## config.mk

```make
export PLATFORM = ihp-sg13g2
export DESIGN_NAME = i2c_target_regs
export DESIGN_NICKNAME = d
export VERILOG_FILES = /design/src/rtl/i2c_target_regs.sv
export SDC_FILE = /design/constraint.sdc
export NUM_CORES = 1
export LEC_CHECK = 0
export BUFFER_PORTS_ARGS = -buffer_cell sg13g2_buf_4
export CAP_MARGIN = 20
export CORE_UTILIZATION = 34
export CTS_CLUSTER_DIAMETER = 80
export DETAILED_ROUTE_END_ITERATION = 16
export GPL_TIMING_DRIVEN = 0
export PLACE_DENSITY_LB_ADDON = 0.3
export SKIP_LAST_GASP = 1
export SLEW_MARGIN = 25
export SYNTH_ARGS = -nofsm -noshare
export SYNTH_HDL_FRONTEND = slang
export SYNTH_SLANG_ARGS = --single-unit
```

## constraint.sdc

```tcl
create_clock -name clk -period 1 [get_ports clk]
set_input_delay 0.05 -clock clk [delete_from_list [all_inputs] [get_ports clk]]
set_output_delay 0.05 -clock clk [all_outputs]
set_load 0.05 [all_outputs]
```

## src/rtl/i2c_target_regs.sv

```systemverilog
// rtl/i2c_target_regs.sv - I2C target that accepts and returns 16-bit words
// A single-address responder: two-byte writes land on RX_DATA, reads return TX_DATA MSB first.
module i2c_target_regs #(
  parameter logic [6:0] TARGET_ADDR = 7'h50
) (
  input  logic        clk,
  input  logic        RESET,
  input  logic        SCL_IN,
  input  logic        SDA_IN,
  output logic        SDA_OUT,
  output logic        SDA_OE,
  input  logic [15:0] TX_DATA,
  output logic [15:0] RX_DATA,
  output logic        RX_VALID,
  output logic        RD_STB,
  output logic        BUSY
);

  typedef enum logic [2:0] {
    IDLE, ADDR, ADDR_ACK, WR_BYTE, WR_ACK, RD_BYTE, RD_ACK, WAIT_STOP
  } state_t;

  // [0],[1] synchronise; [2] is the history flop used for edge detection
  logic [2:0] scl_pipe;
  logic [2:0] sda_pipe;
  logic       scl_s, scl_prev, sda_s, sda_prev;
  logic       scl_rise, scl_fall, start_ev, stop_ev;

  always_ff @(posedge clk) begin
    if (RESET) begin
      scl_pipe <= 3'b111;
      sda_pipe <= 3'b111;
    end else begin
      scl_pipe <= {scl_pipe[1:0], SCL_IN};
      sda_pipe <= {sda_pipe[1:0], SDA_IN};
    end
  end

  assign scl_s    = scl_pipe[1];
  assign scl_prev = scl_pipe[2];
  assign sda_s    = sda_pipe[1];
  assign sda_prev = sda_pipe[2];
  assign scl_rise = scl_s & ~scl_prev;
  assign scl_fall = ~scl_s & scl_prev;
  assign start_ev = scl_s & sda_prev & ~sda_s;
  assign stop_ev  = scl_s & ~sda_prev & sda_s;

  state_t      state, state_n;
  logic [3:0]  bit_cnt, bit_cnt_n;
  logic [7:0]  shift_q, shift_n;
  logic [15:0] tx_sh, tx_sh_n;
  logic [15:0] hold, hold_n;
  logic [1:0]  byte_idx, byte_idx_n;
  logic        rnw, rnw_n;
  logic        rd_second, rd_second_n;
  logic        oe_n, out_n, busy_n;
  logic [15:0] rx_data_n;
  logic        rx_valid_n, rd_stb_n;

  always_ff @(posedge clk) begin
    if (RESET) begin
      state     <= IDLE;
      bit_cnt   <= 4'd0;
      shift_q   <= 8'h00;
      tx_sh     <= 16'h0000;
      hold      <= 16'h0000;
      byte_idx  <= 2'd0;
      rnw       <= 1'b0;
      rd_second <= 1'b0;
      SDA_OE    <= 1'b0;
      SDA_OUT   <= 1'b1;
      BUSY      <= 1'b0;
      RX_DATA   <= 16'h0000;
      RX_VALID  <= 1'b0;
      RD_STB    <= 1'b0;
    end else begin
      state     <= state_n;
      bit_cnt   <= bit_cnt_n;
      shift_q   <= shift_n;
      tx_sh     <= tx_sh_n;
      hold      <= hold_n;
      byte_idx  <= byte_idx_n;
      rnw       <= rnw_n;
      rd_second <= rd_second_n;
      SDA_OE    <= oe_n;
      SDA_OUT   <= out_n;
      BUSY      <= busy_n;
      RX_DATA   <= rx_data_n;
      RX_VALID  <= rx_valid_n;
      RD_STB    <= rd_stb_n;
    end
  end

  always_comb begin
    state_n     = state;
    bit_cnt_n   = bit_cnt;
    shift_n     = shift_q;
    tx_sh_n     = tx_sh;
    hold_n      = hold;
    byte_idx_n  = byte_idx;
    rnw_n       = rnw;
    rd_second_n = rd_second;
    oe_n        = SDA_OE;
    out_n       = SDA_OUT;
    busy_n      = BUSY;
    rx_data_n   = RX_DATA;
    rx_valid_n  = 1'b0;
    rd_stb_n    = 1'b0;

    // START outranks STOP and both override whatever byte is in flight
    if (start_ev) begin
      state_n   = ADDR;
      bit_cnt_n = 4'd0;
      shift_n   = 8'h00;
      oe_n      = 1'b0;
      out_n     = 1'b1;
      busy_n    = 1'b0;
    end else if (stop_ev) begin
      state_n   = IDLE;
      bit_cnt_n = 4'd0;
      oe_n      = 1'b0;
      out_n     = 1'b1;
      busy_n    = 1'b0;
    end else begin
      case (state)
        IDLE: ;
        ADDR: begin
          if (scl_rise && bit_cnt != 4'd8) begin
            shift_n   = {shift_q[6:0], sda_s};
            bit_cnt_n = bit_cnt + 4'd1;
          end else if (scl_fall && bit_cnt == 4'd8) begin
            bit_cnt_n = 4'd0;
            rnw_n     = shift_q[0];
            if (shift_q[7:1] == TARGET_ADDR) begin
              state_n = ADDR_ACK;
              oe_n    = 1'b1;
              out_n   = 1'b0;
              busy_n  = 1'b1;
            end else begin
              state_n = WAIT_STOP;
              oe_n    = 1'b0;
              out_n   = 1'b1;
            end
          end
        end
        ADDR_ACK: begin
          if (scl_fall) begin
            if (!rnw) begin
              state_n    = WR_BYTE;
              byte_idx_n = 2'd0;
              oe_n       = 1'b0;
              out_n      = 1'b1;
            end else begin
              state_n     = RD_BYTE;
              tx_sh_n     = {TX_DATA[14:0], 1'b0};
              rd_stb_n    = 1'b1;
              oe_n        = 1'b1;
              out_n       = TX_DATA[15];
              bit_cnt_n   = 4'd1;
              rd_second_n = 1'b0;
            end
          end
        end
        WR_BYTE: begin
          if (scl_rise && bit_cnt != 4'd8) begin
            shift_n   = {shift_q[6:0], sda_s};
            bit_cnt_n = bit_cnt + 4'd1;
          end else if (scl_fall && bit_cnt == 4'd8) begin
            bit_cnt_n = 4'd0;
            if (byte_idx == 2'd0) begin
              hold_n[15:8] = shift_q;
              state_n      = WR_ACK;
              oe_n         = 1'b1;
              out_n        = 1'b0;
            end else if (byte_idx == 2'd1) begin
              hold_n[7:0] = shift_q;
              state_n     = WR_ACK;
              oe_n        = 1'b1;
              out_n       = 1'b0;
            end else begin
              state_n = WAIT_STOP;
            end
          end
        end
        WR_ACK: begin
          if (scl_fall) begin
            state_n = WR_BYTE;
            oe_n    = 1'b0;
            out_n   = 1'b1;
            if (byte_idx == 2'd0) begin
              byte_idx_n = 2'd1;
            end else begin
              rx_data_n  = hold;
              rx_valid_n = 1'b1;
              byte_idx_n = 2'd2;
            end
          end
        end
        RD_BYTE: begin
          if (scl_fall) begin
            if (bit_cnt == 4'd8) begin
              state_n   = RD_ACK;
              bit_cnt_n = 4'd0;
              oe_n      = 1'b0;
              out_n     = 1'b1;
            end else begin
              oe_n      = 1'b1;
              out_n     = tx_sh[15];
              tx_sh_n   = {tx_sh[14:0], 1'b0};
              bit_cnt_n = bit_cnt + 4'd1;
            end
          end
        end
        RD_ACK: begin
          if (scl_rise) begin
            if (!sda_s && !rd_second) begin
              state_n     = RD_BYTE;
              rd_second_n = 1'b1;
            end else begin
              state_n = WAIT_STOP;
            end
          end
        end
        WAIT_STOP: ;
        default: state_n = IDLE;
      endcase
    end
  end

endmodule
```

# Word-level counts from Yosys, hierarchy flattened
# Cells that the tools add are included.
# word_totals
ff_bits	78
n_memories	0
latch_bits	0
out_inout_bits	21
inputBits	20
word_cells	167
mem_bits_ro	0
ram_bits	0
# op_classes
addsub	1
order_cmp	0
n_bitwise	17
eq_ne	34
div_mod_pow	0
mul	0
n_shift	0
reduce_logical	31
mux	66
# op_table
operator	count
$mux W16	4
$ne A4 B4 Y1 const B	10
$mux W3	11
$pmux W16 S2	1
$mux W1	31
$ne A2 B2 Y1 const B	13
$mux W4	6
$reduce_and A7 Y1	3
$reduce_and A10 Y1	2
$pmux W3 S6	1
$reduce_and A5 Y1	3
$mux W2	7
$pmux W4 S3	1
$reduce_and A6 Y1	2
$not A1 Y1	11
$pmux W1 S5	2
$reduce_or A5 Y1	2
$eq A3 B3 Y1 const B	3
$reduce_and A9 Y1	1
$reduce_bool A8 Y1	1
$eq A7 B7 Y1 const B	1
$and A1 B1 Y1	6
$eq A3 B2 Y1 const B	2
$reduce_bool A2 Y1	3
18 further kinds	22

# Logic depth before layout (Yosys ltp)
# Gate-level depths: netlist (run 1).
# logic_depth
word_depth	8
mapped_depth	9
depth_no_buf	5

# Worst setup path after synthesis (run 1)
# No wires, ideal clock.
# synth_timing
path_type	register to register
start	register scl_pipe[1]
end	register bit_cnt[0]
synth_period_minus_slack_ps	1111
path_stages_with_launch	9
setup_ps	117
t_arrival_ps	994
required_time_ps	883
n_path_buf	3
setup_slack_ps	-111
path_cell_list	dfrbpq_1 buf_8 nand2b_1 buf_4 nor4_1 a221oi_1 buf_4 or4_1 and3_1
# synth_between
elab_chain_len	5
word_cells_on_any_way	16
cone_classes	3 x eq/ne; 2 x mux; 7 x bitwise; 4 x reduce/logical
# synth_rtl
element	line	rtl
start, declared	24	logic [2:0] scl_pipe;
start signal, assigned	34	scl_pipe <= {scl_pipe[1:0], SCL_IN};
$not A1 Y1	44	assign scl_fall = ~scl_s & scl_prev;
$and A1 B1 Y1	44	
$logic_and A1 B1 Y1	131, 168	
$ne A3 B1 Y1 (no line)	n/a	
$reduce_and A5 Y1 (no line)	n/a	
end signal, assigned	78	bit_cnt <= bit_cnt_n;
end, declared	49	logic [3:0] bit_cnt, bit_cnt_n;
# Several ways; a longest one is shown, not always the timed one.
# A chain may end at the register's enable or synchronous reset.

# Worst setup path after layout (run 1)
# layout_timing
start	register state[2]
end	register state[1]
# layout_between
elab_chain_len	3
word_cells_on_any_way	18
cone_classes	15 x eq/ne; 1 x mux; 2 x reduce/logical
# layout_rtl
element	line	rtl
start, declared	48	state_t state, state_n;
start signal, assigned	77	state <= state_n;
$eq A3 B2 Y1 (tied with other cells)	125	case (state)
$reduce_bool A6 Y1 (no line) or $ne A2 B2 Y1 (tied branches)	n/a	
$reduce_and A10 Y1 (no line)	n/a	
# Several ways; a longest one is shown, not always the timed one.

==> results.cfg, run 1 <==
[setup_path]
slowest_stage = dfrbpq_2
rr_startpoint = state[2]$_SDFFE_PP0P_
critPathLaunchType = register
rr_worst_depth = 9
rrSetupSlack_ns = -0.26
r2r_end = state[1]$_SDFFE_PP0P_
critical_path_class = reg -> reg
critPathBufInv = 4
end_kind = register
critical_path.most_common_cell = buf_16
cp_cell_sequence = buf_8 > buf_16 > buf_16 > buf_2 > nor3_1 > a21oi_1 > nand3_1 > a221oi_1 > nor3_2
cp_max_fo = 6
cp.depth = 9
cp_slowest_stage_delay_ns = 0.20
cpLargestDelayFamily = buffers and inverters
required_ns = 1.17
arrival_ns = 1.43

[drt]
antenna_left = 0
drtIter0Drc = 288
first_pass_iters = 4
totalWireLength_mm = 16.63
num_vias = 3760
drcViolationCount = 0
vias_per_cell = 5.688
routedWlPerCell_um = 25.15

[clock_network]
clk_latency_ns = 0.30
clock_sinks = 77
clockBufferDepth = 2
htree_levels = 4
clk_pin_slew_ns = 0.03
cts_made_buffers = 17
cts-root-buf = buf_8
cts_tree = built

[global_routing]
first_global_vias = 3912
grtUsageTotal_pct = 6.690
grt_max_degree = 17
grt_pass1_wl_mm = 25.51
antenna_found_initial = 0
grt-ovfl-total = 0

[sta]
fmax_ghz = 0.7951
maxSlewViolCount = 0
fin_skew_ns = 0.008818
tightest_slew_ns = 0.3052
rsz0062_at_grt = yes
min_period_over_period_pct = 125.8
relSlewSlack_pct = 87.83
layout_min_cycle_time_ns = 1.258
drv_fanout = 1
setup_slack_ns = -0.2578
hold_viol = 0
fin_setup_tns_ns = -10.10
setup_viol = 70

[yosys]
netlist_instances = 441
yosysWarnings = 1
synth_compound_area_share_pct = 10.88
avgSynthCellArea_um2 = 16.89
synth_cell_type_count = 34
seq_area_frac_synth_pct = 50.63
synth_comb_area_leader = simple AND/OR/NAND/NOR gates
synthMuxAreaShare_pct = 7.794
synthSimpleGateAreaFrac_pct = 24.18
synth.ff_latch_count = 77
synth_xor_area_share_pct = 0.1948
syn_area_mm2 = 0.007450

[floorplan]
nWellTaps = 0
die_h_um = 183.0
core_area_mm2 = 0.02117
start_util_pct = 35.20
dieArea_mm2 = 0.03350
io_pins = 41
die_w_um = 183.0
fp-row-count = 38

[placed_design]
place_ws_ns = -0.5915
portBuffers = 39
gp_congestion = 0.4589
dp_hpwl_mm = 11.05

[worst_hold_path]
holdPathStages = 4
holdPathEnd = tx_sh[10]$_SDFFE_PP0P_
hold_start = TX_DATA[9]
worstHoldPathType = in -> reg

[pwr]
power_density_mw_per_mm2 = 713.2
leakage_uw = 0.7229
vdd_drop_max_mv = 12.43

[finish]
drive_gt1_share_pct = 35.55
synthToLayoutAreaGrowth_pct = 50.61
layout_common_cells = 77 x tiehi, 67 x dfrbpq_1, 52 x buf_1, 49 x buf_4, 32 x mux2_1
final_nets = 680
n_antenna_cell = 0
final_common_cell = tiehi
final_core_util_pct = 53.01

[run_status]
violations = max-fanout violations, negative setup slack
status = finished, violations left

[run]
drv_cap = 0
-- power breakdown --
group | switching [µW] | total [µW] | internal (µW)
Clock | 1020 | 3420 | 2400
Combinational | 211 | 411 | 200
Sequential | 7.83 | 4170 | 4160
-- logic make-up (layout without fill, tap and decap cells) --
kind of cell / after synthesis / in the layout
compound gates: 78 / 78
xor+xnor: 1 / 1
buf+inv: 45 / 189
flops: 77 / 77
mux: 32 / 32
other cells: 1 / 77
simple gates: 207 / 207
-- cells in the mapped netlist --
| master | count | share of area (%) |
|---|---|---|
| a21oi_1 | 36 | 4.4 |
| nor2b_2 | 2 | 0.34 |
| inv_2 | 1 | 0.097 |
| or2_1 | 8 | 0.97 |
| buf_8 | 6 | 1.9 |
| or4_1 | 4 | 0.78 |
| nand2b_2 | 1 | 0.19 |
| nor3_1 | 24 | 2.9 |
| or3_1 | 3 | 0.51 |
| buf_2 | 14 | 1.7 |
| a21oi_2 | 1 | 0.19 |
| a21o_1 | 7 | 1.2 |
| xor2_1 | 1 | 0.19 |
| nor2b_1 | 21 | 2.6 |
| tiehi | 1 | 0.097 |
| inv_1 | 9 | 0.66 |
| buf_4 | 4 | 0.78 |
| nor3_2 | 2 | 0.44 |
| nor2_2 | 2 | 0.29 |
| nor2_1 | 45 | 4.4 |
| nand3_1 | 5 | 0.61 |
| and4_1 | 1 | 0.19 |
| and2_1 | 3 | 0.37 |
| nand2b_1 | 21 | 2.6 |
| a22oi_1 | 4 | 0.58 |
| dfrbpq_1 | 77 | 51 |
| nand2_1 | 54 | 5.3 |
| mux2_1 | 32 | 7.8 |
| nor4_1 | 3 | 0.44 |
| o21ai_1 | 18 | 2.2 |
| and3_1 | 3 | 0.51 |
| buf_1 | 11 | 1.1 |
| nand3b_1 | 5 | 0.85 |
| a221oi_1 | 12 | 2.3 |
-- per-stage QoR --
stage	std cells	instance area (µm²)	hold WS, ns	total power (µW)
2_1_floorplan	517	8152	0.1552	4377
3_3_place_gp	556	8718	0.2291	4459
3_5_place_dp	578	8878	0.2285	4479
4_1_cts	651	10900	0.02581	8013
5_1_grt	661	11220	0.03956	8214
6_report	661	11220	0.04717	8002
-- worst min-delay path: cells and delay by family --
| kind | cells | cell delay (ns) |
|---|---|---|
| simple gates | 2 | 0.08 |
| buf+inv | 1 | 0.06 |
| mux | 1 | 0.12 |
-- cell type report --
type,instances,area [µm²]
Clock buffer,17,749.3
Sequential cell,77,3790
Buffer,28,495.3
Tie cell,77,558.8
Timing Repair Buffer,131,1896
Inverter,10,79.83
Clock inverter,3,16.33
Multi-Input combinational cell,318,3634
Fill cell,1125,9947
-- timing repair --
| item | 4_1_cts | 5_1_grt |
|---|---|---|
| endpoints found under the hold margin | 3 | 0 |
| setup buffers | 56 | 16 |
| pin swaps | 52 | 31 |
| hold buffers | 3 | 0 |
| gates resized for setup | 141 | 49 |
| setup endpoints to repair | 71 | 71 |
-- state kept, by name, summed over array words and instances (netlist names) --
| name | cells |
|---|---|
| RX_VALID | 1 |
| bit_cnt | 4 |
| tx_sh | 15 |
| sda_pipe | 3 |
| SDA_OUT | 1 |
| rnw | 1 |
| RX_DATA | 16 |
| hold | 16 |
| byte_idx | 2 |
| state | 3 |
| scl_pipe | 3 |
| RD_STB | 1 |
| BUSY | 1 |
| SDA_OE | 1 |
| shift_q | 8 |
| rd_second | 1 |
-- worst max path at each step --
stage                            from                       to  slack (ns)
4_1_cts        scl_pipe[1]$_SDFF_PP1_  bit_cnt[0]$_SDFFE_PP0P_       -0.20
3_5_place_dp    state[0]$_SDFFE_PP0P_     hold[9]$_SDFFE_PP0P_       -0.59
2_1_floorplan  scl_pipe[1]$_SDFF_PP1_  bit_cnt[0]$_SDFFE_PP0P_       -0.07
6_report        state[2]$_SDFFE_PP0P_    state[1]$_SDFFE_PP0P_       -0.26
5_1_grt         state[2]$_SDFFE_PP0P_    state[1]$_SDFFE_PP0P_       -0.30
3_3_place_gp    state[1]$_SDFFE_PP0P_         rnw$_SDFFE_PP0P_       -0.29
-- per-layer routing --
layer	wire (µm)	vias to the layer above	track usage (%)
Metal3	6644	158	10.07
Metal4	1055	0	0.2812
Metal5	0	-	0
Metal1	-	1931	-
Metal2	8926	1671	17.24
No activity file was read; power rests on OpenSTA's default activity.
==> inputs of run 2 (changes only) <==
--- a/config.mk
+++ b/config.mk
@@ -12,6 +12,7 @@
 export DETAILED_ROUTE_END_ITERATION = 16
 export GPL_TIMING_DRIVEN = 0
 export PLACE_DENSITY_LB_ADDON = 0.3
+export SKIP_CTS_REPAIR_TIMING = 1
 export SKIP_LAST_GASP = 1
 export SLEW_MARGIN = 25
 export SYNTH_ARGS = -nofsm -noshare
==> run 2 against run 1 <==
  * Final cell count fell by 0.15%
  * Critical endpoint is now bit_cnt[0]$_SDFFE_PP0P_
  * First-iteration DRC count fell by 35%
  * The flow still finishes with violations (max-fanout violations, negative setup slack)
  * Flip-flop and latch count unchanged
  * Die area is the same
  * Utilization shrank 0.24 points
==> results.cfg, run 2 (synthesized netlist as in run 1, its figures left out) <==
[run_status]
status = finished, violations left
violations = max-fanout violations, negative setup slack

[setup_path]
critical_path_class = reg -> reg
r2r_end = bit_cnt[0]$_SDFFE_PP0P_
cp_max_fo = 8
critPathLaunchType = register
end_kind = register
rr_worst_depth = 9
required_ns = 1.18
rrSetupSlack_ns = -0.31
rr_startpoint = state[2]$_SDFFE_PP0P_
arrival_ns = 1.49

[global_routing]
grt_max_degree = 17
grt-ovfl-total = 0
first_global_vias = 3610
antenna_found_initial = 0
grtUsageTotal_pct = 5.989
grt_pass1_wl_mm = 22.85

[clock_network]
clock_sinks = 77
cts_tree = built
clockBufferDepth = 2
cts_made_buffers = 17
clk_pin_slew_ns = 0.03
cts-root-buf = buf_8
htree_levels = 4
clk_latency_ns = 0.30

[sta]
setup_slack_ns = -0.3052
maxSlewViolCount = 0
hold_viol = 0
rsz0062_at_grt = yes
drv_fanout = 1
tightest_slew_ns = 0.2910
setup_viol = 70
layout_min_cycle_time_ns = 1.305
relSlewSlack_pct = 88.40
min_period_over_period_pct = 130.5
fin_skew_ns = 0.009278
fmax_ghz = 0.7662

[finish]
final_area_mm2 = 0.01117
n_antenna_cell = 0
final_nets = 679
drive_gt1_share_pct = 31.52
synthToLayoutAreaGrowth_pct = 49.93
n_fill_cell = 1139
final_common_cell = tiehi
final_core_util_pct = 52.77
final_cells = 660
layout_common_cells = 77 x tiehi, 70 x dfrbpq_1, 60 x buf_1, 47 x buf_4, 37 x nand2_1
reg_top3 = RX_DATA: 16 flops, hold: 16 flops, tx_sh: 15 flops

[placed_design]
place_ws_ns = -0.5915
dpl-instance-area_mm2 = 0.008878
portBuffers = 39
gp_congestion = 0.4589
dp_hpwl_mm = 11.05
dp.cells = 578

[pwr]
power_frac_seq_pct = 52.1
p_sw_uw = 1240
power_frac_clock_pct = 42.9
vdd_drop_max_mv = 12.46
p_int_uw = 6754
switching_share_pct = 15.51
leakage_uw = 0.7233
pwr-share-comb_pct = 5.0
power_density_mw_per_mm2 = 715.8

[drt]
metal2Wirelength_mm = 8.685
num_vias = 3693
drtIter0Drc = 186
first_pass_iters = 4
antenna_left = 0
routedWlPerCell_um = 24.23
route.metal3.wl_mm = 6.525
drcViolationCount = 0
vias_per_cell = 5.595
totalWireLength_mm = 15.99
top_layer_used = Metal5
wl_metal4_um = 747

[worst_hold_path]
holdPathStages = 4
holdPathEnd = tx_sh[15]$_SDFFE_PP0P_
hold_start = TX_DATA[14]
worstHoldPathType = in -> reg

[floorplan]
die_w_um = 183.0
core_area_mm2 = 0.02117
io_pins = 41
fp-row-count = 38
nWellTaps = 0
dieArea_mm2 = 0.03350
die_h_um = 183.0
start_util_pct = 35.20

[run]
drv_cap = 0
run 2: cell types whose count changed in the layout (fill, tap and decap cells not counted), moves of 4 or more:
| cell | change |
|---|---|
| a21oi_2 | -4 |
| buf_2 | -10 |
| nand2_2 | -13 |
| nand2_1 | +13 |
| a21oi_1 | +4 |
| buf_1 | +8 |
run 2: metal layers:
| layer | GRT usage [%] | up-vias |
|---|---|---|
| Metal2 | 15.01 | 1620 |
| Metal5 | 0 | - |
| Metal1 | - | 1938 |
| Metal3 | 9.529 | 133 |
| Metal4 | 0 | 2 |
run 2: worst max-delay path by stage:
stage,to,cells after the start,startpoint,slack [ns]
2_1_floorplan,bit_cnt[0]$_SDFFE_PP0P_,8,scl_pipe[1]$_SDFF_PP1_,-0.07
3_3_place_gp,rnw$_SDFFE_PP0P_,6,state[1]$_SDFFE_PP0P_,-0.29
3_5_place_dp,hold[9]$_SDFFE_PP0P_,10,state[0]$_SDFFE_PP0P_,-0.59
4_1_cts,hold[9]$_SDFFE_PP0P_,10,state[0]$_SDFFE_PP0P_,-0.60
5_1_grt,state[0]$_SDFFE_PP0P_,7,scl_pipe[1]$_SDFF_PP1_,-0.35
6_report,bit_cnt[0]$_SDFFE_PP0P_,9,state[2]$_SDFFE_PP0P_,-0.31
run 2: power groups by stage:
stage | Combinational (µW) | Clock (µW) | Sequential [µW]
2_1_floorplan | 179 | 0 | 4200
3_3_place_gp | 261 | 0 | 4200
3_5_place_dp | 281 | 0 | 4200
4_1_cts | 283 | 3480 | 4160
5_1_grt | 436 | 3600 | 4160
6_report | 403 | 3430 | 4170
run 2: layout make-up:
class                   count  area [µm²]  area share (%)
clock inverters             3       16.33          0.1462
tie cells                  77       558.8           5.003
multi-input cells         318        3580           32.05
clock buffers              17       749.3           6.709
inverters                  10       79.83          0.7148
repair buffers            124        1796           16.08
plain buffers              34       604.2           5.409
flip-flops and latches     77        3785           33.89
run 2: worst max-delay path, cell delays in order (launching register included):
cell,delay [ns]
dfrbpq_1,0.18
buf_8,0.08
buf_16,0.08
nand3b_1,0.14
buf_1,0.11
o21ai_1,0.11
a221oi_1,0.11
buf_4,0.12
or4_1,0.19
and3_1,0.08
run 2: through the flow:
stage / total power (µW) / hold slack, ns / TNS (ns)
4_1_cts: 7920 / -0.07528 / -27.00
2_1_floorplan: 4377 / 0.1552 / -1.276
3_5_place_dp: 4479 / 0.2285 / -26.42
3_3_place_gp: 4459 / 0.2291 / -9.277
5_1_grt: 8204 / 0.03523 / -14.54
6_report: 7995 / 0.04388 / -10.77
